[src/rtl/branch_predictor_table.sv]
// Branch predictor table: 2^INDEX_BITS saturating counters indexed by fetch PC,
// optionally hashed with a non-speculative global history (gshare).
// Lookups return a registered prediction one cycle later; execute writes the
// resolved outcome back through the update port. Same-cycle update-to-lookup
// on the same index is bypassed so the lookup sees the post-update counter.
module branch_predictor_table #(
    parameter int unsigned PC_WIDTH   = 32,
    parameter int unsigned INDEX_BITS = 6,
    parameter int unsigned CTR_BITS   = 2,
    parameter int unsigned HIST_BITS  = 4
) (
    input  logic                  clock,
    input  logic                  clear,
    input  logic                  lookup_en,
    input  logic [PC_WIDTH-1:0]   lookup_pc,
    output logic                  pred_valid,
    output logic                  pred_taken,
    output logic [INDEX_BITS-1:0] pred_index,
    input  logic                  update_en,
    input  logic [INDEX_BITS-1:0] update_index,
    input  logic                  update_taken
);

    localparam int unsigned Depth = 1 << INDEX_BITS;

    // Weakly-not-taken: the value just below the taken threshold.
    localparam logic [CTR_BITS-1:0] CtrInit = CTR_BITS'((1 << (CTR_BITS - 1)) - 1);
    localparam logic [CTR_BITS-1:0] CtrMax  = '1;
    localparam logic [CTR_BITS-1:0] CtrOne  = CTR_BITS'(1);

    logic [CTR_BITS-1:0]   ctr_q [Depth];
    logic [INDEX_BITS-1:0] raw_index;
    logic [INDEX_BITS-1:0] hist_ext;
    logic [INDEX_BITS-1:0] lookup_index;
    logic [CTR_BITS-1:0]   upd_cur;
    logic [CTR_BITS-1:0]   upd_next;
    logic [CTR_BITS-1:0]   rd_ctr;

    // Only the word-aligned index bits of the PC feed the table.
    logic unused_pc;
    assign unused_pc = ^lookup_pc;

    assign raw_index = lookup_pc[INDEX_BITS+1:2];

    // Global history: shifts in each resolved outcome, never touched by lookups.
    if (HIST_BITS > 0) begin : g_hist
        logic [HIST_BITS-1:0] hist_q;

        if (HIST_BITS > 1) begin : g_shift
            // Shift the resolved outcome into the low end of the history.
            always_ff @(posedge clock) begin
                if (clear) begin
                    hist_q <= '0;
                end else if (update_en) begin
                    hist_q <= {hist_q[HIST_BITS-2:0], update_taken};
                end
            end
        end else begin : g_single
            // One-bit history simply remembers the last resolved outcome.
            always_ff @(posedge clock) begin
                if (clear) begin
                    hist_q <= '0;
                end else if (update_en) begin
                    hist_q <= update_taken;
                end
            end
        end

        // Zero-extend history into the index width, history in the low bits.
        always_comb begin
            hist_ext = '0;
            hist_ext[HIST_BITS-1:0] = hist_q;
        end
    end else begin : g_no_hist
        assign hist_ext = '0;
    end

    // Lookup hashes with the registered (pre-update) history.
    assign lookup_index = raw_index ^ hist_ext;

    // Saturating next value for the counter being updated.
    always_comb begin
        upd_cur  = ctr_q[update_index];
        upd_next = upd_cur;
        if (update_taken) begin
            if (upd_cur != CtrMax) begin
                upd_next = upd_cur + CtrOne;
            end
        end else begin
            if (upd_cur != '0) begin
                upd_next = upd_cur - CtrOne;
            end
        end
    end

    // Read port with write-to-read bypass for a same-cycle update of the same entry.
    always_comb begin
        rd_ctr = ctr_q[lookup_index];
        if (update_en && (update_index == lookup_index)) begin
            rd_ctr = upd_next;
        end
    end

    // Counter table: reset to weakly-not-taken, otherwise write the resolved update.
    always_ff @(posedge clock) begin
        if (clear) begin
            for (int i = 0; i < Depth; i++) begin
                ctr_q[i] <= CtrInit;
            end
        end else if (update_en) begin
            ctr_q[update_index] <= upd_next;
        end
    end

    // Registered prediction; taken/index hold when no lookup is issued.
    always_ff @(posedge clock) begin
        if (clear) begin
            pred_valid <= 1'b0;
            pred_taken <= 1'b0;
            pred_index <= '0;
        end else begin
            pred_valid <= lookup_en;
            if (lookup_en) begin
                pred_taken <= rd_ctr[CTR_BITS-1];
                pred_index <= lookup_index;
            end
        end
    end

endmodule
[config.mk]
export PLATFORM = ihp-sg13g2
export DESIGN_NAME = branch_predictor_table
export DESIGN_NICKNAME = d
export VERILOG_FILES = /design/src/rtl/branch_predictor_table.sv
export SDC_FILE = /design/constraint.sdc
export NUM_CORES = 1
export LEC_CHECK = 0
export ABC_AREA = 1
export BUFFER_PORTS_ARGS = -buffer_cell sg13g2_buf_4
export CORE_ASPECT_RATIO = 0.75
export CORE_MARGIN = 35
export CORE_UTILIZATION = 30
export DETAILED_ROUTE_END_ITERATION = 16
export SLEW_MARGIN = 0
export SYNTH_ARGS = -nofsm -noshare
export SYNTH_HDL_FRONTEND = slang
export SYNTH_SLANG_ARGS = --single-unit
[constraint.sdc]
create_clock -name clock -period 2.1 [get_ports clock]
set_clock_uncertainty 0.2 [all_clocks]
set_input_delay 0 -clock clock [delete_from_list [all_inputs] [get_ports clock]]
set_output_delay 0 -clock clock [all_outputs]
set_load 0.01 [all_outputs]
[ihp-sg13g2_excerpts/config.mk]
# From ihp-sg13g2/config.mk (excerpt)
# The design's config.mk overrides what is set with ?=.
export DONT_USE_CELLS += \
sg13g2_lgcp_1 \
sg13g2_sighold \
sg13g2_slgcp_1 \
sg13g2_dfrbp_2
export CORE_MARGIN ?= 17.5
export PLACE_DENSITY ?= 0.65
export MIN_ROUTING_LAYER    ?= Metal2
export MAX_ROUTING_LAYER    ?= Metal5
[ihp-sg13g2_excerpts/tech.lef]
# From ihp-sg13g2/lef/sg13g2_tech.lef (excerpt)
LAYER Metal1
  TYPE ROUTING ;
  DIRECTION HORIZONTAL ;
  PITCH 0.42 ;
  WIDTH 0.16 ;
END Metal1
LAYER Metal2
  TYPE ROUTING ;
  DIRECTION VERTICAL ;
  PITCH 0.48 ;
  WIDTH 0.20 ;
END Metal2
LAYER Metal3
  TYPE ROUTING ;
  DIRECTION HORIZONTAL ;
  PITCH 0.42 ;
  WIDTH 0.20 ;
END Metal3
LAYER Metal4
  TYPE ROUTING ;
  DIRECTION VERTICAL ;
  PITCH 0.48 ;
  WIDTH 0.20 ;
END Metal4
LAYER Metal5
  TYPE ROUTING ;
  DIRECTION HORIZONTAL ;
  PITCH 0.42 ;
  WIDTH 0.20 ;
END Metal5
# From ihp-sg13g2/lef/sg13g2_stdcell.lef (excerpt)
SITE CoreSite
  CLASS CORE ;
  SIZE 0.48 BY 3.78 ;
END CoreSite
[ihp-sg13g2_excerpts/setRC.tcl]
# From ihp-sg13g2/setRC.tcl (excerpt)
# kohm/um and pF/um, for estimates until the routed wires are extracted.
set_layer_rc -layer Metal2 -resistance 2.53519E-03 -capacitance 1.69121E-04
set_layer_rc -layer Metal3 -resistance 1.54329E-03 -capacitance 1.82832E-04
set_layer_rc -layer Metal4 -resistance 6.31424E-04 -capacitance 1.66454E-04
set_layer_rc -layer Metal5 -resistance 6.84051E-04 -capacitance 8.57431E-05
set_wire_rc -signal -resistance 2.07259E-03 -capacitance 1.73072E-04
set_wire_rc -clock -resistance 2.48603E-03 -capacitance 1.44812E-04
[ihp-sg13g2_excerpts/cells.lib]
/* Parts of the Liberty data used for synthesis and timing (excerpt, values as in the source).
   Cells: for some kinds of gate, the type with the most instances after synthesis (run 1). It also
   covers part of the worst setup path after layout (run 1). Delay tables are given for some arcs of
   that path, cut to the rows and columns near its slews and loads. Of an arc's conditions, only
   those that set its delay on the path are kept. Further tables are examples, with their first few
   index points only. Everything else is left out. */
/* ihp-sg13g2/lib/sg13g2_stdcell_typ_1p20V_25C.lib */
library (sg13g2_stdcell_typ_1p20V_25C) {
  delay_model : table_lookup;
  capacitive_load_unit (1,pf);
  leakage_power_unit : "1pW";
  time_unit : "1ns";
  voltage_unit : "1V";
  nom_temperature : 25;
  nom_voltage : 1.2;
  operating_conditions (sg13g2_stdcell_typ_1p20V_25C) {
    process : 1;
    temperature : 25;
    voltage : 1.2;
  }
  lu_table_template (TIMING_DELAY_7x7ds1) {
    variable_1 : input_net_transition;
    variable_2 : total_output_net_capacitance;
  }
  power_lut_template (passive_POWER_7x1ds1) {
    variable_1 : input_transition_time;
  }
  cell (sg13g2_a21oi_2) {
    area : 14.5152;
    pin (Y) {
      direction : "output";
      function : "!((A1*A2)+B1)";
      timing () {
        related_pin : "B1";
        timing_sense : negative_unate;
        timing_type : combinational;
        when : "(A1 * !A2)";
        cell_rise (TIMING_DELAY_7x7ds1) {
          index_1 ("0.0186, 0.0966");
          index_2 ("0.001, 0.0468, 0.078");
          values ( \
            "0.0401992, 0.177198, 0.267732", \
            "0.0660543, 0.212434, 0.303201" \
          );
        }
      }
    }
    pin (A1) {
      direction : "input";
      capacitance : 0.00581304;
      rise_capacitance : 0.00575811;
      fall_capacitance : 0.00586796;
    }
    pin (A2) {
      direction : "input";
      capacitance : 0.00608028;
      rise_capacitance : 0.00617136;
      fall_capacitance : 0.0059892;
    }
    pin (B1) {
      direction : "input";
      capacitance : 0.00564011;
      rise_capacitance : 0.00578165;
      fall_capacitance : 0.00549856;
    }
  }
  cell (sg13g2_buf_4) {
    area : 14.5152;
    pin (X) {
      direction : "output";
      function : "A";
      timing () {
        related_pin : "A";
        timing_sense : positive_unate;
        timing_type : combinational;
        cell_rise (TIMING_DELAY_7x7ds1) {
          index_1 ("0.174, 0.3294");
          index_2 ("0.001, 0.0936, 0.156");
          values ( \
            "0.142069, 0.221334, 0.264958", \
            "0.186016, 0.270647, 0.313167" \
          );
        }
      }
    }
    pin (A) {
      direction : "input";
      capacitance : 0.00370215;
      rise_capacitance : 0.0038592;
      fall_capacitance : 0.00354511;
    }
  }
  cell (sg13g2_dfrbpq_1) {
    area : 48.9888;
    cell_leakage_power : 510.516;
    pin (Q) {
      direction : "output";
      function : "IQ";
    }
    pin (CLK) {
      direction : "input";
      capacitance : 0.00276968;
      rise_capacitance : 0.00296935;
      fall_capacitance : 0.00253673;
      internal_power () {
        rise_power (passive_POWER_7x1ds1) {
          index_1 ("0.0186, 0.0966, 0.174");
          values ( \
            "0.0110468, 0.0106605, 0.0106869" \
          );
        }
      }
    }
    pin (D) {
      direction : "input";
      capacitance : 0.00141962;
      rise_capacitance : 0.00140953;
      fall_capacitance : 0.00142972;
    }
    pin (RESET_B) {
      direction : "input";
      capacitance : 0.00508666;
      rise_capacitance : 0.00509659;
      fall_capacitance : 0.00507838;
    }
    ff (IQ,IQN) {
      clear : "RESET_B'";
      clocked_on : "CLK";
      next_state : "D";
    }
  }
  cell (sg13g2_inv_1) {
    area : 5.4432;
    cell_leakage_power : 63.0032;
    pin (Y) {
      direction : "output";
      function : "!(A)";
    }
    pin (A) {
      direction : "input";
      capacitance : 0.00286745;
      rise_capacitance : 0.0029192;
      fall_capacitance : 0.00281571;
    }
  }
  cell (sg13g2_nand2_1) {
    area : 7.2576;
    cell_leakage_power : 81.2456;
    pin (Y) {
      direction : "output";
      function : "!(A*B)";
      timing () {
        related_pin : "A";
        timing_sense : negative_unate;
        timing_type : combinational;
        cell_fall (TIMING_DELAY_7x7ds1) {
          index_1 ("0.0186, 0.0966, 0.174");
          index_2 ("0.001, 0.0234, 0.039");
          values ( \
            "0.0301493, 0.124142, 0.187883", \
            "0.0529312, 0.165599, 0.230177", \
            "0.0657727, 0.201198, 0.27019" \
          );
        }
      }
    }
    pin (A) {
      direction : "input";
      capacitance : 0.00288593;
      rise_capacitance : 0.00292764;
      fall_capacitance : 0.00284422;
    }
    pin (B) {
      direction : "input";
      capacitance : 0.00297812;
      rise_capacitance : 0.00309603;
      fall_capacitance : 0.0028602;
    }
  }
  cell (sg13g2_nor2_1) {
    area : 7.2576;
    cell_leakage_power : 82.9235;
    pin (Y) {
      direction : "output";
      function : "!(A+B)";
      timing () {
        related_pin : "B";
        timing_sense : negative_unate;
        timing_type : combinational;
        cell_fall (TIMING_DELAY_7x7ds1) {
          index_1 ("0.0186, 0.0966");
          index_2 ("0.001, 0.0234");
          values ( \
            "0.0219387, 0.0737406", \
            "0.0431965, 0.119781" \
          );
        }
      }
    }
    pin (A) {
      direction : "input";
      capacitance : 0.00304068;
      rise_capacitance : 0.00301218;
      fall_capacitance : 0.00306918;
    }
    pin (B) {
      direction : "input";
      capacitance : 0.00291906;
      rise_capacitance : 0.00299277;
      fall_capacitance : 0.00284534;
    }
  }
  cell (sg13g2_o21ai_1) {
    area : 9.072;
    cell_leakage_power : 126.64;
    pin (Y) {
      direction : "output";
      function : "!((A1+A2)*B1)";
    }
    pin (A1) {
      direction : "input";
      capacitance : 0.00337155;
      rise_capacitance : 0.00346418;
      fall_capacitance : 0.00327892;
    }
    pin (A2) {
      direction : "input";
      capacitance : 0.0033406;
      rise_capacitance : 0.00352754;
      fall_capacitance : 0.00315366;
    }
    pin (B1) {
      direction : "input";
      capacitance : 0.00320963;
      rise_capacitance : 0.00329962;
      fall_capacitance : 0.00311964;
    }
  }
}
-- Word-level counts from Yosys, hierarchy flattened
Memory sizes are Yosys's and may differ from the RTL's. A register that Yosys moved wholly into a read port is not among the register bits.
Index checks and enable logic that the tools add are counted.
- input bits: 43
- output and inout bits: 8
- latch bits: 0
- logic and storage cells: 21
- flip-flop bits (word level): 11
- RAM bits: 128
- memories: 1
- bits in read-only memories: 0
- memories (name ; depth ; bits a word ; read ports ; clocked after memory_dff ; wr ports ; RTL line ; text):
    ctr_q ; 64 ; 2 ; 2 ; 1 ; 64 ; 31 ; logic [CTR_BITS-1:0] ctr_q [Depth];
- divide/modulo/power cells: 0
- bitwise operators: 1
- $add $sub $neg: 2
- shifts and indexed selects: 0
- $lt $le $gt $ge: 0
- multiplexer cells: 11
- reductions and logical operators: 2
- multipliers: 0
- eq/ne operators: 1
- operators by type and width (kind ; number):
    2-bit two-way mux ; 4
    1-bit two-way mux ; 6
    6-bit two-way mux ; 1
    6-bit by 4-bit XOR with 6-bit output ; 1
    2-bit by 1-bit adder with 2-bit output (second input constant) ; 1
    2-bit != test (second input constant) ; 1
    2-bit nonzero test ; 1
    2-bit OR reduction ; 1
    2-bit by 1-bit subtractor with 2-bit output (second input constant) ; 1

-- Logic depth before layout (Yosys ltp)
Gate-level depths: netlist (run 1).
- word-level depth: 5
- depth in mapped cells: 18
- depth with buffers taken out: 15

-- Worst setup path after synthesis (run 1)
No wires, ideal clock.
- path kind: input -> register
- start point: input port update_index[0]
- end point: memory ctr_q[16][0]
- path buffers: 4
- data required time: 1778 ps
- setup time: 122 ps
- stages: 17
- slack: 589 ps
- data arrival time: 1189 ps
- cell sequence: buf_16 > inv_16 > nand3_1 > buf_8 > o21ai_1 > nor2_1 > nand2_2 > nand2_2 > nand2_2 > nor2_2 > nand2_2 > nor2_1 > o21ai_1 > buf_8 > buf_16 > nor2_2 > a21oi_2
- RTL lines (what ; RTL line ; text):
    from (decl) ; 20 ; input logic [INDEX_BITS-1:0] update_index,
    to (decl) ; 31 ;

-- Cells and area after synthesis (run 1), for the excerpt's cell types
- cells by type (cell type ; number ; area of all instances (um2)):
    nor2_1 ; 190 ; 1378.9
    nand2_1 ; 189 ; 1371.7
    inv_1 ; 187 ; 1017.9
    dfrbpq_1 ; 140 ; 6858.4
    o21ai_1 ; 116 ; 1052.4
    a21oi_2 ; 60 ; 870.9
    buf_4 ; 3 ; 43.5
    other types (24) ; 301 ; 3472.6
    all cells ; 1186 ; 16066.3

-- Cell delays on the worst setup path of the routed design (run 1)
Loads are pin plus wire capacitance. Wire resistance can move a delay away from a plain table lookup.
- path kind: input -> register
- input arrival: 0.0000 ns
- arcs (cell type ; pins ; edge in and out ; wire delay to the input (ns) ; input transition (ns) ; fanout ; load (pF) ; cell delay (ns)):
    dlygate4sd3_1 ; A->X ; fall->fall ; 0.0000 ; 0.0001 ; 1 ; 0.0111 ; 0.3838
    buf_4 ; A->X ; fall->fall ; 0.0002 ; 0.0608 ; 8 ; 0.0428 ; 0.1118
    buf_1 ; A->X ; fall->fall ; 0.0005 ; 0.0469 ; 3 ; 0.0229 ; 0.1189
    nor3_2 ; C->Y ; fall->rise ; 0.0002 ; 0.0781 ; 2 ; 0.0267 ; 0.1826
    buf_4 ; A->X ; rise->rise ; 0.0005 ; 0.1988 ; 6 ; 0.0411 ; 0.1833
    nand2_1 ; A->Y ; rise->fall ; 0.0013 ; 0.0617 ; 1 ; 0.0037 ; 0.0553
    o21ai_1 ; B1->Y ; fall->rise ; 0.0000 ; 0.0403 ; 1 ; 0.0040 ; 0.0437
    nor2_1 ; A->Y ; rise->fall ; 0.0000 ; 0.0773 ; 1 ; 0.0034 ; 0.0519
    nand2_1 ; B->Y ; fall->rise ; 0.0000 ; 0.0324 ; 1 ; 0.0081 ; 0.0521
    nand2_1 ; A->Y ; rise->fall ; 0.0001 ; 0.0465 ; 1 ; 0.0090 ; 0.0744
    nand2_1 ; A->Y ; fall->rise ; 0.0001 ; 0.0892 ; 1 ; 0.0069 ; 0.0637
    nor2_2 ; B->Y ; rise->fall ; 0.0000 ; 0.0495 ; 2 ; 0.0137 ; 0.0474
    nand2_2 ; A->Y ; fall->rise ; 0.0003 ; 0.0358 ; 2 ; 0.0110 ; 0.0402
    nor2_1 ; B->Y ; rise->fall ; 0.0000 ; 0.0368 ; 1 ; 0.0053 ; 0.0380
    o21ai_1 ; A1->Y ; fall->rise ; 0.0001 ; 0.0290 ; 2 ; 0.0195 ; 0.2008
    buf_8 ; A->X ; rise->rise ; 0.0001 ; 0.2203 ; 4 ; 0.0292 ; 0.1404
    buf_8 ; A->X ; rise->rise ; 0.0007 ; 0.0365 ; 6 ; 0.0725 ; 0.0912
    buf_16 ; A->X ; rise->rise ; 0.0029 ; 0.0486 ; 8 ; 0.0753 ; 0.0842
    nor2_2 ; B->Y ; rise->fall ; 0.0021 ; 0.0327 ; 1 ; 0.0074 ; 0.0322
    a21oi_2 ; B1->Y ; fall->rise ; 0.0000 ; 0.0304 ; 1 ; 0.0048 ; 0.0558
- data arrival time: 2.0611 ns
- data required time: 2.1564 ns
- slack: 0.0952 ns

==> results.ini, run 1 <==
[timing]
worst_slew_pin_slew_ns = 0.417
period_share = 0.955
finalCriticalPeriod_ns = 2.00
fanout_violations = 1
relSlewSlack = 0.834
report.final.slew_viol_count = 0
final_hold_viol_count = 0
final-setup-viol-count = 0
max_freq_mhz = 499

[floorplanning]
floorplan.core_area_sq_um = 52500
core.rowCount = 52
dieWidth_microns = 337
floorplan.die.height_microns = 270
design.portCount = 51
fp.dieArea_sq_um = 91200
initial_core_utilization = 0.306
tapcell.inserted = 0

[logic_synthesis]
synthTopCellsByCount = nor2_1 (190), nand2_1 (189), inv_1 (187)
synth.cell_area_sq_um = 16100
netlist.area_leader.share = 0.427
netlist.top_cell.by_area = dfrbpq_1
synth-seq-cells = 140
yosys_warnings = 1
synth_area_leaders = dfrbpq_1 (43%), nor2_1 (8.6%), nand2_1 (8.5%), o21ai_1 (6.6%), inv_1 (6.3%)
synth.avg_cell_area_sq_um = 13.5
synth_seq_area_share = 0.427
synth_top_flop_cell = dfrbpq_1
distinct_cell_type_count_of_the_synthesized_netlist = 31
synthMostInstantiatedCell = nor2_1
postSynthCellCount = 1186

[worst_setup_path]
setup.worst_path.class = input port to flop
worst_ep_required_time_ns = 2.16
worst_setup_path_start_kind = input port
path_max_fanout = 8
critical_path_arrival_ns = 2.06
timing.critical_path.to_type = flop

[global_route]
number_of_antenna_violations_at_the_first_check_in_global_routing = 0
grt_pass1_vias = 8262
grt_overflow_total = 0
maximum_number_of_pins_on_one_net_before_global_route_repair = 17
global_route.usage.total = 0.0561
grt_pass1_wl_microns = 57900

[clock_network]
htreeDepth = 5
cts_root_buffer = buf_8
tritoncts = done
clkLatencyLatePin_ns = 0.38
cts_buffers = 49
cts_num_sinks = 140
clock_pin_transition_on_the_worst_setup_and_hold_timing_paths_ns = 0.03
max-clock-path-buffers = 3

[route]
route.final.wire_length_microns = 38200
route.metal4.wl_microns = 1310
metal3WireLength_microns = 19300
wl_metal2_microns = 17300
first_pass_iters = 4
post-route-drc-count = 0
dr_total_vias = 8014
ant_nets = 0
drt_iter0_markers = 376
post_drt_via_cell_ratio = 5.41
routed_wire_length_per_instance_microns = 25.8

[place]
routabilityCongestion = 0.518
dpl_cell_area_sq_um = 17400
port_buffers = 24
dp_hpwl_microns = 29200

[cells_and_area]
utilization = 0.373
finalNetCount = 1513
antennaDiodeCount = 0
fillers = 3416
fin_area_sq_um = 19600
drive_above_1_share = 0.174
area_delta_synth_final_pct = 21.7

[status]
run_status = complete, but fails checks
violations_in_the_final_reports = fanout limit

[worst_hold_path]
class_of_the_tightest_hold_or_removal_check = input port to flop

[job]
maxCapViolations = 0

[power_and_ir_drop]
power.static_leakage_uw = 2.16
pwr_density_cell_nw_per_um2 = 379
power.ir.vdd_worst_uv = 7730

[critical path: stages]
cell and delay (ns):
dlygate4sd3_1 0.38, buf_4 0.11, buf_1 0.12, nor3_2 0.18, buf_4 0.18, nand2_1 0.06
o21ai_1 0.04, nor2_1 0.05, nand2_1 0.05, nand2_1 0.07, nand2_1 0.06, nor2_2 0.05
nand2_2 0.04, nor2_1 0.04, o21ai_1 0.20, buf_8 0.14, buf_8 0.09, buf_16 0.08
nor2_2 0.03, a21oi_2 0.06
[layer usage]
metal   global-route usage  share of wire
Metal2               0.116           0.45
Metal3               0.106           0.51
Metal4             0.00152          0.034
Metal5             0.00116         0.0075
[through the flow]
step | std cells | hold slack (ns) | setup TNS [ns] | worst slack (ns) | power [uW]
2_1_floorplan | 1325 | -0.0886 | 0 | 0.589 | 3940
3_3_place_gp | 1379 | -0.0251 | 0 | 0.0802 | 4090
3_5_place_dp | 1379 | -0.0184 | 0 | 0.0898 | 4100
4_1_cts | 1465 | 0.00281 | 0 | 0.0671 | 7420
5_1_grt | 1480 | 0.0217 | -0.00558 | -0.00424 | 7640
6_report | 1480 | 0.0302 | 0 | 0.0952 | 7410
[worst paths after layout]
check / cells after the start / endpoint / slack [ns] / startpoint
setup / recovery: 20 / ctr_q[50][0] / 0.1 / update_index[2]
hold / removal: 4 / pred_index[5] / 0.03 / lookup_en
setup reg to reg: 13 / pred_taken / 0.31 / g_hist.hist_q[2]
hold reg to reg: 2 / ctr_q[0][0] / 0.09 / ctr_q[0][0]
[layout make-up]
class | instances | area [sq um] | share of cell area
Tie cell | 140 | 1020 | 0.0520
Clock inverter | 12 | 65.3 | 0.00334
Timing Repair Buffer | 146 | 1830 | 0.0937
Inverter | 192 | 1090 | 0.0558
Clock buffer | 49 | 1500 | 0.0769
Multi-Input combinational cell | 801 | 7190 | 0.368
Sequential cell | 140 | 6860 | 0.351
[report_power, final]
part / internal [uW] / switching [uW] / total [uW]
Clock: 2270 / 1000 / 3280
Combinational: 241 / 408 / 649
Sequential: 3470 / 10.5 / 3480
Total: 5980 / 1420 / 7410
[repair_timing]
action                                 CTS  global route
setup endpoints to repair                0           107
hold buffers                            25             0
endpoints found under the hold margin  130             0
resized for setup                        0            13
setup buffers                            0            15
[cells by family (layout without fill, tap and decap cells)]
group,after synthesis,count (layout),synth area share
xor+xnor,8,8,0.00723
compound gates,206,206,0.137
other cells,1,140,0.000452
simple gates,587,587,0.302
flops,140,140,0.427
buf+inv,244,399,0.126
[placed cells by master (no fill, tap or decap), drive strengths merged]
| master | Yosys | routed |
|---|---|---|
| buf | 52 | 170 |
| dlygate4sd2 | 0 | 1 |
| xor2 | 2 | 2 |
| a22oi | 5 | 5 |
| nor3 | 18 | 18 |
| and2 | 2 | 2 |
| dfrbpq | 140 | 140 |
| xnor2 | 6 | 6 |
| tiehi | 1 | 140 |
| nand3b | 3 | 3 |
| nand3 | 77 | 77 |
| nand2b | 29 | 29 |
| nand2 | 199 | 199 |
| nor4 | 3 | 3 |
| o21ai | 116 | 116 |
| nor2 | 254 | 254 |
| a21oi | 85 | 85 |
| nand4 | 1 | 1 |
| dlygate4sd3 | 0 | 24 |
| nor2b | 1 | 1 |
| inv | 192 | 204 |
[sequential cells by signal (all words and copies together) (netlist names)]
name,count
g_hist.hist_q,4
ctr_q,128
pred_taken,1
pred_index,6
pred_valid,1
Note: power is estimated with default switching activity, not from simulation.
==> run 2, diff against run 1 <==
- ABC_AREA: 1 -> default
==> results.ini, run 2 <==
[status]
run_status = complete, but fails checks
violations_in_the_final_reports = fanout limit

[clock_network]
cts_num_sinks = 140  ; unchanged
htreeDepth = 5  ; unchanged
max-clock-path-buffers = 3  ; unchanged
clkLatencyLatePin_ns = 0.38  ; about the same
tritoncts = done
clock_pin_transition_on_the_worst_setup_and_hold_timing_paths_ns = 0.03  ; about the same
cts_root_buffer = buf_8
cts_buffers = 49  ; unchanged

[timing]
finalWorstSetupSlack_ns = 0.121  ; +0.0256 ns
fanout_violations = 1  ; unchanged
holdWs_ns = 0.0696  ; +0.0394 ns
relSlewSlack = 0.868  ; +0.0337
worst_slew_pin_slew_ns = 0.332  ; -0.0846 ns
finalCriticalPeriod_ns = 1.98  ; -0.0256 ns
max_freq_mhz = 505  ; +1.3%
tns_ns = 0  ; unchanged
final-setup-viol-count = 0  ; unchanged
report.final.slew_viol_count = 0  ; unchanged
rsz0062_at_grt = no
period_share = 0.942  ; -0.0122
final_hold_viol_count = 0  ; unchanged

[place]
routabilityCongestion = 0.497  ; -4.0%
port_buffers = 24  ; unchanged
detailedPlace.worstSlack_ns = -0.0481  ; -0.138 ns
dp_hpwl_microns = 24100  ; -17%

[cells_and_area]
registers.top_by_ff_count = ctr_q
drive_above_1_share = 0.100  ; -0.0732
antennaDiodeCount = 0  ; unchanged
biggestRegsByFlops = ctr_q: 128 flops, pred_index: 6 flops, g_hist.hist_q: 4 flops
largest_register_ff_count = 128  ; unchanged
finalNetCount = 1108  ; -27%
area_delta_synth_final_pct = 25.0
utilization = 0.386  ; +0.0128
most-common-layout-cells = dfrbpq_1 (140), tiehi (140), buf_1 (83)

[logic_synthesis]
synth.cell_area_sq_um = 14500  ; -9.9%
dominant_combinational_cell_family_by_area_after_synthesis = multiplexers
synth-seq-cells = 140  ; unchanged
xor_xnor_share_of_the_synthesized_area = 0.0110  ; +0.00380
netlist.area_leader.share = 0.474  ; +0.0467
synth_simple_gate_area_share = 0.184  ; -0.118
synthTopCellsByCount = dfrbpq_1 (140), mux2_1 (73), nor2b_1 (65)
netlist.top_cell.by_area = dfrbpq_1
postSynthCellCount = 792  ; -33%
synthMostInstantiatedCell = dfrbpq_1
synth_seq_area_share = 0.474  ; +0.0467
synth_top_flop_cell = dfrbpq_1
distinct_cell_type_count_of_the_synthesized_netlist = 32  ; +3.2%
multiplexer_share_of_the_synthesized_area = 0.186  ; +0.186
synthesized_area_fraction_occupied_by_ao_oa_aoi_and_oai_cells = 0.0900  ; -0.0472
synth.avg_cell_area_sq_um = 18.3  ; +35%
synth_area_leaders = dfrbpq_1 (47%), mux4_1 (9.5%), mux2_1 (9.1%), nor2b_1 (4.1%), a21oi_1 (3.9%)
yosys_warnings = 1  ; unchanged

[route]
drt_iter0_markers = 227  ; -40%
post_drt_via_cell_ratio = 5.98  ; +10%
first_pass_iters = 5  ; +1
dr_total_vias = 6428  ; -20%
wl_metal2_microns = 14200  ; -18%
routed_wire_length_per_instance_microns = 29.5  ; +14%
route.metal4.wl_microns = 519  ; -61%
route.final.wire_length_microns = 31700  ; -17%
topRoutingLayerUsed = Metal5
ant_nets = 0  ; unchanged
post-route-drc-count = 0  ; unchanged
metal3WireLength_microns = 17000  ; -12%

[worst_setup_path]
worstReg2RegEnd = ctr_q[12][1]
timing.critical_path.slowest_stage_cell = mux4_1
critical_path_arrival_ns = 2.03  ; -0.03 ns
worst_path_largest_cell_delay_ns = 0.19  ; -0.19 ns
worst_r2r_path_depth = 10  ; -3
path_max_fanout = 7  ; -1
timing.critical_path.to_type = flop
worst_setup_path_start_kind = flop
worstReg2RegStart = ctr_q[15][0]
cp_cell_sequence = mux4_1 > mux2_1 > a22oi_1 > and4_1 > nand4_1 > o21ai_1 > nand2_2 > buf_4 > buf_2 > mux2_1
r2r_slack_ns = 0.12  ; -0.19 ns
worst_path_most_repeated_cell = mux2_1
worst_ep_required_time_ns = 2.15  ; about the same
setup.worst_path.class = flop to flop

[power_and_ir_drop]
power.static_leakage_uw = 1.91  ; -11%
pwr_density_cell_nw_per_um2 = 404  ; +6.7%
power.ir.vdd_worst_uv = 6230  ; -20%

[global_route]
maximum_number_of_pins_on_one_net_before_global_route_repair = 17  ; unchanged
grt_pass1_wl_microns = 47800  ; -17%
grt_overflow_total = 0  ; unchanged
number_of_antenna_violations_at_the_first_check_in_global_routing = 0  ; unchanged
global_route.usage.total = 0.0496  ; -0.00646
grt_pass1_vias = 6797  ; -18%

[floorplanning]
floorplan.core_area_sq_um = 46900  ; -11%
floorplan.die.height_microns = 260  ; -3.7%
dieWidth_microns = 324  ; -4.0%
initial_core_utilization = 0.309  ; +0.00224
tapcell.inserted = 0  ; unchanged
design.portCount = 51  ; unchanged
fp.dieArea_sq_um = 84300  ; -7.6%
core.rowCount = 49  ; -5.8%

[worst_hold_path]
cell_count_of_the_worst_hold_path = 6  ; +2
class_of_the_tightest_hold_or_removal_check = input port to flop
hold_start = update_index[1]
worst_hold_path.endpoint = ctr_q[18][0]

[job]
maxCapViolations = 0  ; unchanged

## run 2: cell type report
type	count	area, sq um
Clock inverter	12	65.3
Inverter	5	27.2
Fill cell	2890	28800
Clock buffer	49	1500
Tie cell	140	1020
Sequential cell	140	6860
Timing Repair Buffer	163	1790
Multi-Input combinational cell	566	6840
## run 2: how the worst max path moves through the flow
stage | start | slack [ns] | cells past startpoint | end
after floorplan | update_index[0] | 0.35 | 12 | ctr_q[40][1]
after global placement | update_index[0] | -0.03 | 12 | ctr_q[48][1]
after detailed placement | update_index[0] | -0.05 | 13 | ctr_q[10][0]
after CTS | ctr_q[13][0] | 0.07 | 11 | ctr_q[10][0]
after global routing | ctr_q[12][0] | 0.02 | 10 | ctr_q[12][1]
final | ctr_q[15][0] | 0.12 | 10 | ctr_q[12][1]
## run 2: cells by family (layout without fill, tap and decap cells)
kind of cell / Yosys count / after routing
simple gates: 306 / 306
compound gates: 140 / 140
flops: 140 / 140
mux: 109 / 109
buf+inv: 85 / 229
xor+xnor: 11 / 11
other cells: 1 / 140
## run 2: repair_timing
item,4_1_cts,5_1_grt
endpoints found under the hold margin,123,0
resized for setup,0,2
hold buffers,24,0
setup buffers,0,1
endpoints found under the setup margin,0,39
## run 2: critical path, delay by kind of cell, from the launching register on
family	cells	cell delay [ns]
mux	3	0.50
simple gates	3	0.46
compound gates	2	0.28
flops	1	0.18
buf+inv	2	0.24
## run 2: per-layer routing
layer,vias up,GRT usage
Metal2,2964,0.0997
Metal5,-,0
Metal3,99,0.0982
Metal4,2,0
Metal1,3363,-
## run 2: metrics by stage
stage,power [uW],instances,area (sq um)
final,7310,1075,18100
after global routing,7530,1075,18100
after CTS,7320,1074,18100
after detailed placement,4020,989,16100
after global placement,4010,987,16100
after floorplan,3860,931,15500
## run 2: power by group
part	switching, uW	internal, uW
Clock	1010	2270
Sequential	9.28	3470
Combinational	291	264
==> run 3, diff against run 2 <==
- BUFFER_PORTS_ARGS: -buffer_cell sg13g2_buf_4 -> default
- DONT_BUFFER_PORTS: default -> 1
- clock period: 2.1 -> 2 ns (I/O delays scaled with it)
==> results.ini, run 3 (synthesis results as in run 2) <==
[status]
run_status = complete, but fails checks
violations_in_the_final_reports = hold timing, fanout limit, setup timing

[cells_and_area]
non_filler_cells_in_the_finished_layout = 1133  ; +5.4%
most-common-layout-cells = dlygate4sd3_1 (144), tiehi (140), dfrbpq_1 (135)
registers.top_by_ff_count = ctr_q
finalNetCount = 1166  ; +5.2%
layout_commonest_cell = dlygate4sd3_1
final-seq-area_sq_um = 6870  ; +0.13%
area_delta_synth_final_pct = 35.2
fillers = 2794  ; -3.3%
multi_input_comb_area_sq_um = 6860  ; +0.29%
largest_register_ff_count = 128  ; unchanged
antennaDiodeCount = 0  ; unchanged
drive_above_1_share = 0.0856  ; -0.0149
biggestRegsByFlops = ctr_q: 128 flops, pred_index: 6 flops, g_hist.hist_q: 4 flops

[global_route]
global_route.usage.total = 0.0537  ; +0.00413
number_of_antenna_violations_at_the_first_check_in_global_routing = 0  ; unchanged
grt_pass1_vias = 7162  ; +5.4%
grt_overflow_total = 0  ; unchanged
grt_pass1_wl_microns = 52500  ; +9.8%
maximum_number_of_pins_on_one_net_before_global_route_repair = 113  ; +96

[route]
drt_iter0_markers = 339  ; +49%
post-route-drc-count = 0  ; unchanged
ant_nets = 0  ; unchanged
first_pass_iters = 5  ; unchanged
route.final.wire_length_microns = 35100  ; +11%
dr_total_vias = 6811  ; +6.0%
routed_wire_length_per_instance_microns = 31.0  ; +5.2%
post_drt_via_cell_ratio = 6.01  ; +0.53%

[timing]
holdWs_ns = -0.130  ; -0.200 ns
report.final.slew_viol_count = 0  ; unchanged
final_hold_viol_count = 43  ; +43
finalCriticalPeriod_ns = 2.01  ; +0.0283 ns
finalWorstSetupSlack_ns = -0.00745  ; -0.128 ns
max_freq_mhz = 498  ; -1.4%
period_share = 1.00  ; +0.0613
worst_slew_pin_slew_ns = 0.359  ; +0.0275 ns
relSlewSlack = 0.857  ; -0.0110
fanout_violations = 1  ; unchanged
final-setup-viol-count = 4  ; +4
rsz0062_at_grt = yes

[power_and_ir_drop]
p_clk_frac = 0.451  ; +0.002
power.static_leakage_uw = 1.86  ; -2.7%
pwr_density_cell_nw_per_um2 = 393  ; -2.7%
internal_power_uw = 6340  ; +5.5%
sequential_fraction_of_design_power = 0.474  ; about the same
power.share.combinational = 0.075  ; about the same
power.switching_fraction = 0.177  ; -0.00205
power.ir.vdd_worst_uv = 6860  ; +10%
power.net_switching_uw = 1360  ; +4.1%

[worst_hold_path]
class_of_the_tightest_hold_or_removal_check = input port to flop

[worst_setup_path]
timing.critical_path.to_type = flop
path_max_fanout = 7  ; unchanged
cp_cell_sequence = mux4_1 > mux2_1 > a22oi_1 > nand3_1 > or4_1 > o21ai_1 > nand2_2 > buf_8 > buf_4 > mux2_1
worst_ep_required_time_ns = 2.05  ; -0.10 ns
critical_path_arrival_ns = 2.06  ; +0.03 ns
cp_top_family = simple AND/OR/NAND/NOR gates
timing.critical_path.slowest_stage_cell = or4_1
setup.worst_path.class = flop to flop
worst_setup_path_start_kind = flop
worst_path_largest_cell_delay_ns = 0.26  ; +0.07 ns
worst_path_most_repeated_cell = mux2_1
critical_path.n_buffers_inverters = 2  ; unchanged

[clock_network]
cts_num_sinks = 140  ; unchanged
clock_pin_transition_on_the_worst_setup_and_hold_timing_paths_ns = 0.03  ; about the same
clkLatencyLatePin_ns = 0.38  ; about the same
cts_root_buffer = buf_8
htreeDepth = 5  ; unchanged
max-clock-path-buffers = 3  ; unchanged
cts_buffers = 49  ; unchanged
tritoncts = done

[place]
dp_hpwl_microns = 21800  ; -9.5%
routabilityCongestion = 0.496  ; -0.18%
detailedPlace.worstSlack_ns = -0.0579  ; -0.00972 ns
place.detailed.instances = 917  ; -7.3%
port_buffers = 0  ; -100%

[floorplanning]
tapcell.inserted = 0  ; unchanged
floorplan.core_area_sq_um = 46900  ; unchanged
core.rowCount = 49  ; unchanged
design.portCount = 51  ; unchanged
dieWidth_microns = 324  ; unchanged
floorplan.die.height_microns = 260  ; unchanged
fp.dieArea_sq_um = 84300  ; unchanged
initial_core_utilization = 0.309  ; unchanged

[job]
maxCapViolations = 0  ; unchanged

-- run 3: cell count changes in the layout (fill, tap and decap cells not counted), sizes merged --
cell / change
dlygate4sd3: +120
buf: -62
-- run 3: area by class of cell --
class                           instances  share of cell area
Clock buffer                           49              0.0768
Clock inverter                         12             0.00334
Inverter                                5             0.00148
Multi-Input combinational cell        566               0.350
Sequential cell                       140               0.351
Tie cell                              140              0.0519
Timing Repair Buffer                  221               0.165
-- run 3: final timing paths --
check | start | end | slack, ns | cells after the start
max | ctr_q[31][1] | ctr_q[52][1] | -0.007 | 10
min reg2reg | ctr_q[57][1] | ctr_q[57][1] | 0.10 | 2
min | update_index[0] | ctr_q[10][1] | -0.13 | 3
max reg2reg | ctr_q[31][1] | ctr_q[52][1] | -0.007 | 10
-- run 3: tightest hold or removal path, cell delays in order --
cell and delay [ns]:
nor2b_1 0.12, nand3_1 0.16, o21ai_1 0.08
-- run 3: timing repair --
item / CTS / global route
setup buffers: 0 / 4
endpoints found under the hold margin: 140 / 0
resized for setup: 2 / 31
hold buffers: 144 / 0
endpoints found under the setup margin: 15 / 127
pin swaps: 0 / 11
cloned: 0 / 0
-- run 3: routing by layer --
layer / wire length (microns) / up-vias / global-route usage / share of wire
Metal3: 17500 / 158 / 0.100 / 0.50
Metal4: 917 / 14 / 0.000940 / 0.026
Metal1: - / 3480 / - / -
Metal5: 248 / - / 0.000694 / 0.0071
Metal2: 16500 / 3159 / 0.113 / 0.47
-- run 3: metrics by stage --
| step | setup TNS, ns | utilization | power, uW | instance area (sq um) |
|---|---|---|---|---|
| floorplan | 0 | - | 4050 | 15500 |
| global placement | -0.128 | 0.328 | 4110 | 15400 |
| detailed placement | -0.414 | 0.328 | 4110 | 15400 |
| CTS | 0 | 0.412 | 7650 | 19300 |
| global route | -2.72 | 0.417 | 7890 | 19600 |
| finish | -0.0128 | 0.417 | 7700 | 19600 |
-- run 3: power groups by stage --
stage	logic (uW)	registers (uW)	clock network, uW
6_report	574	3650	3470
5_1_grt	612	3650	3620
4_1_cts	515	3650	3480
3_5_place_dp	434	3680	0
3_3_place_gp	433	3680	0
2_1_floorplan	377	3670	0
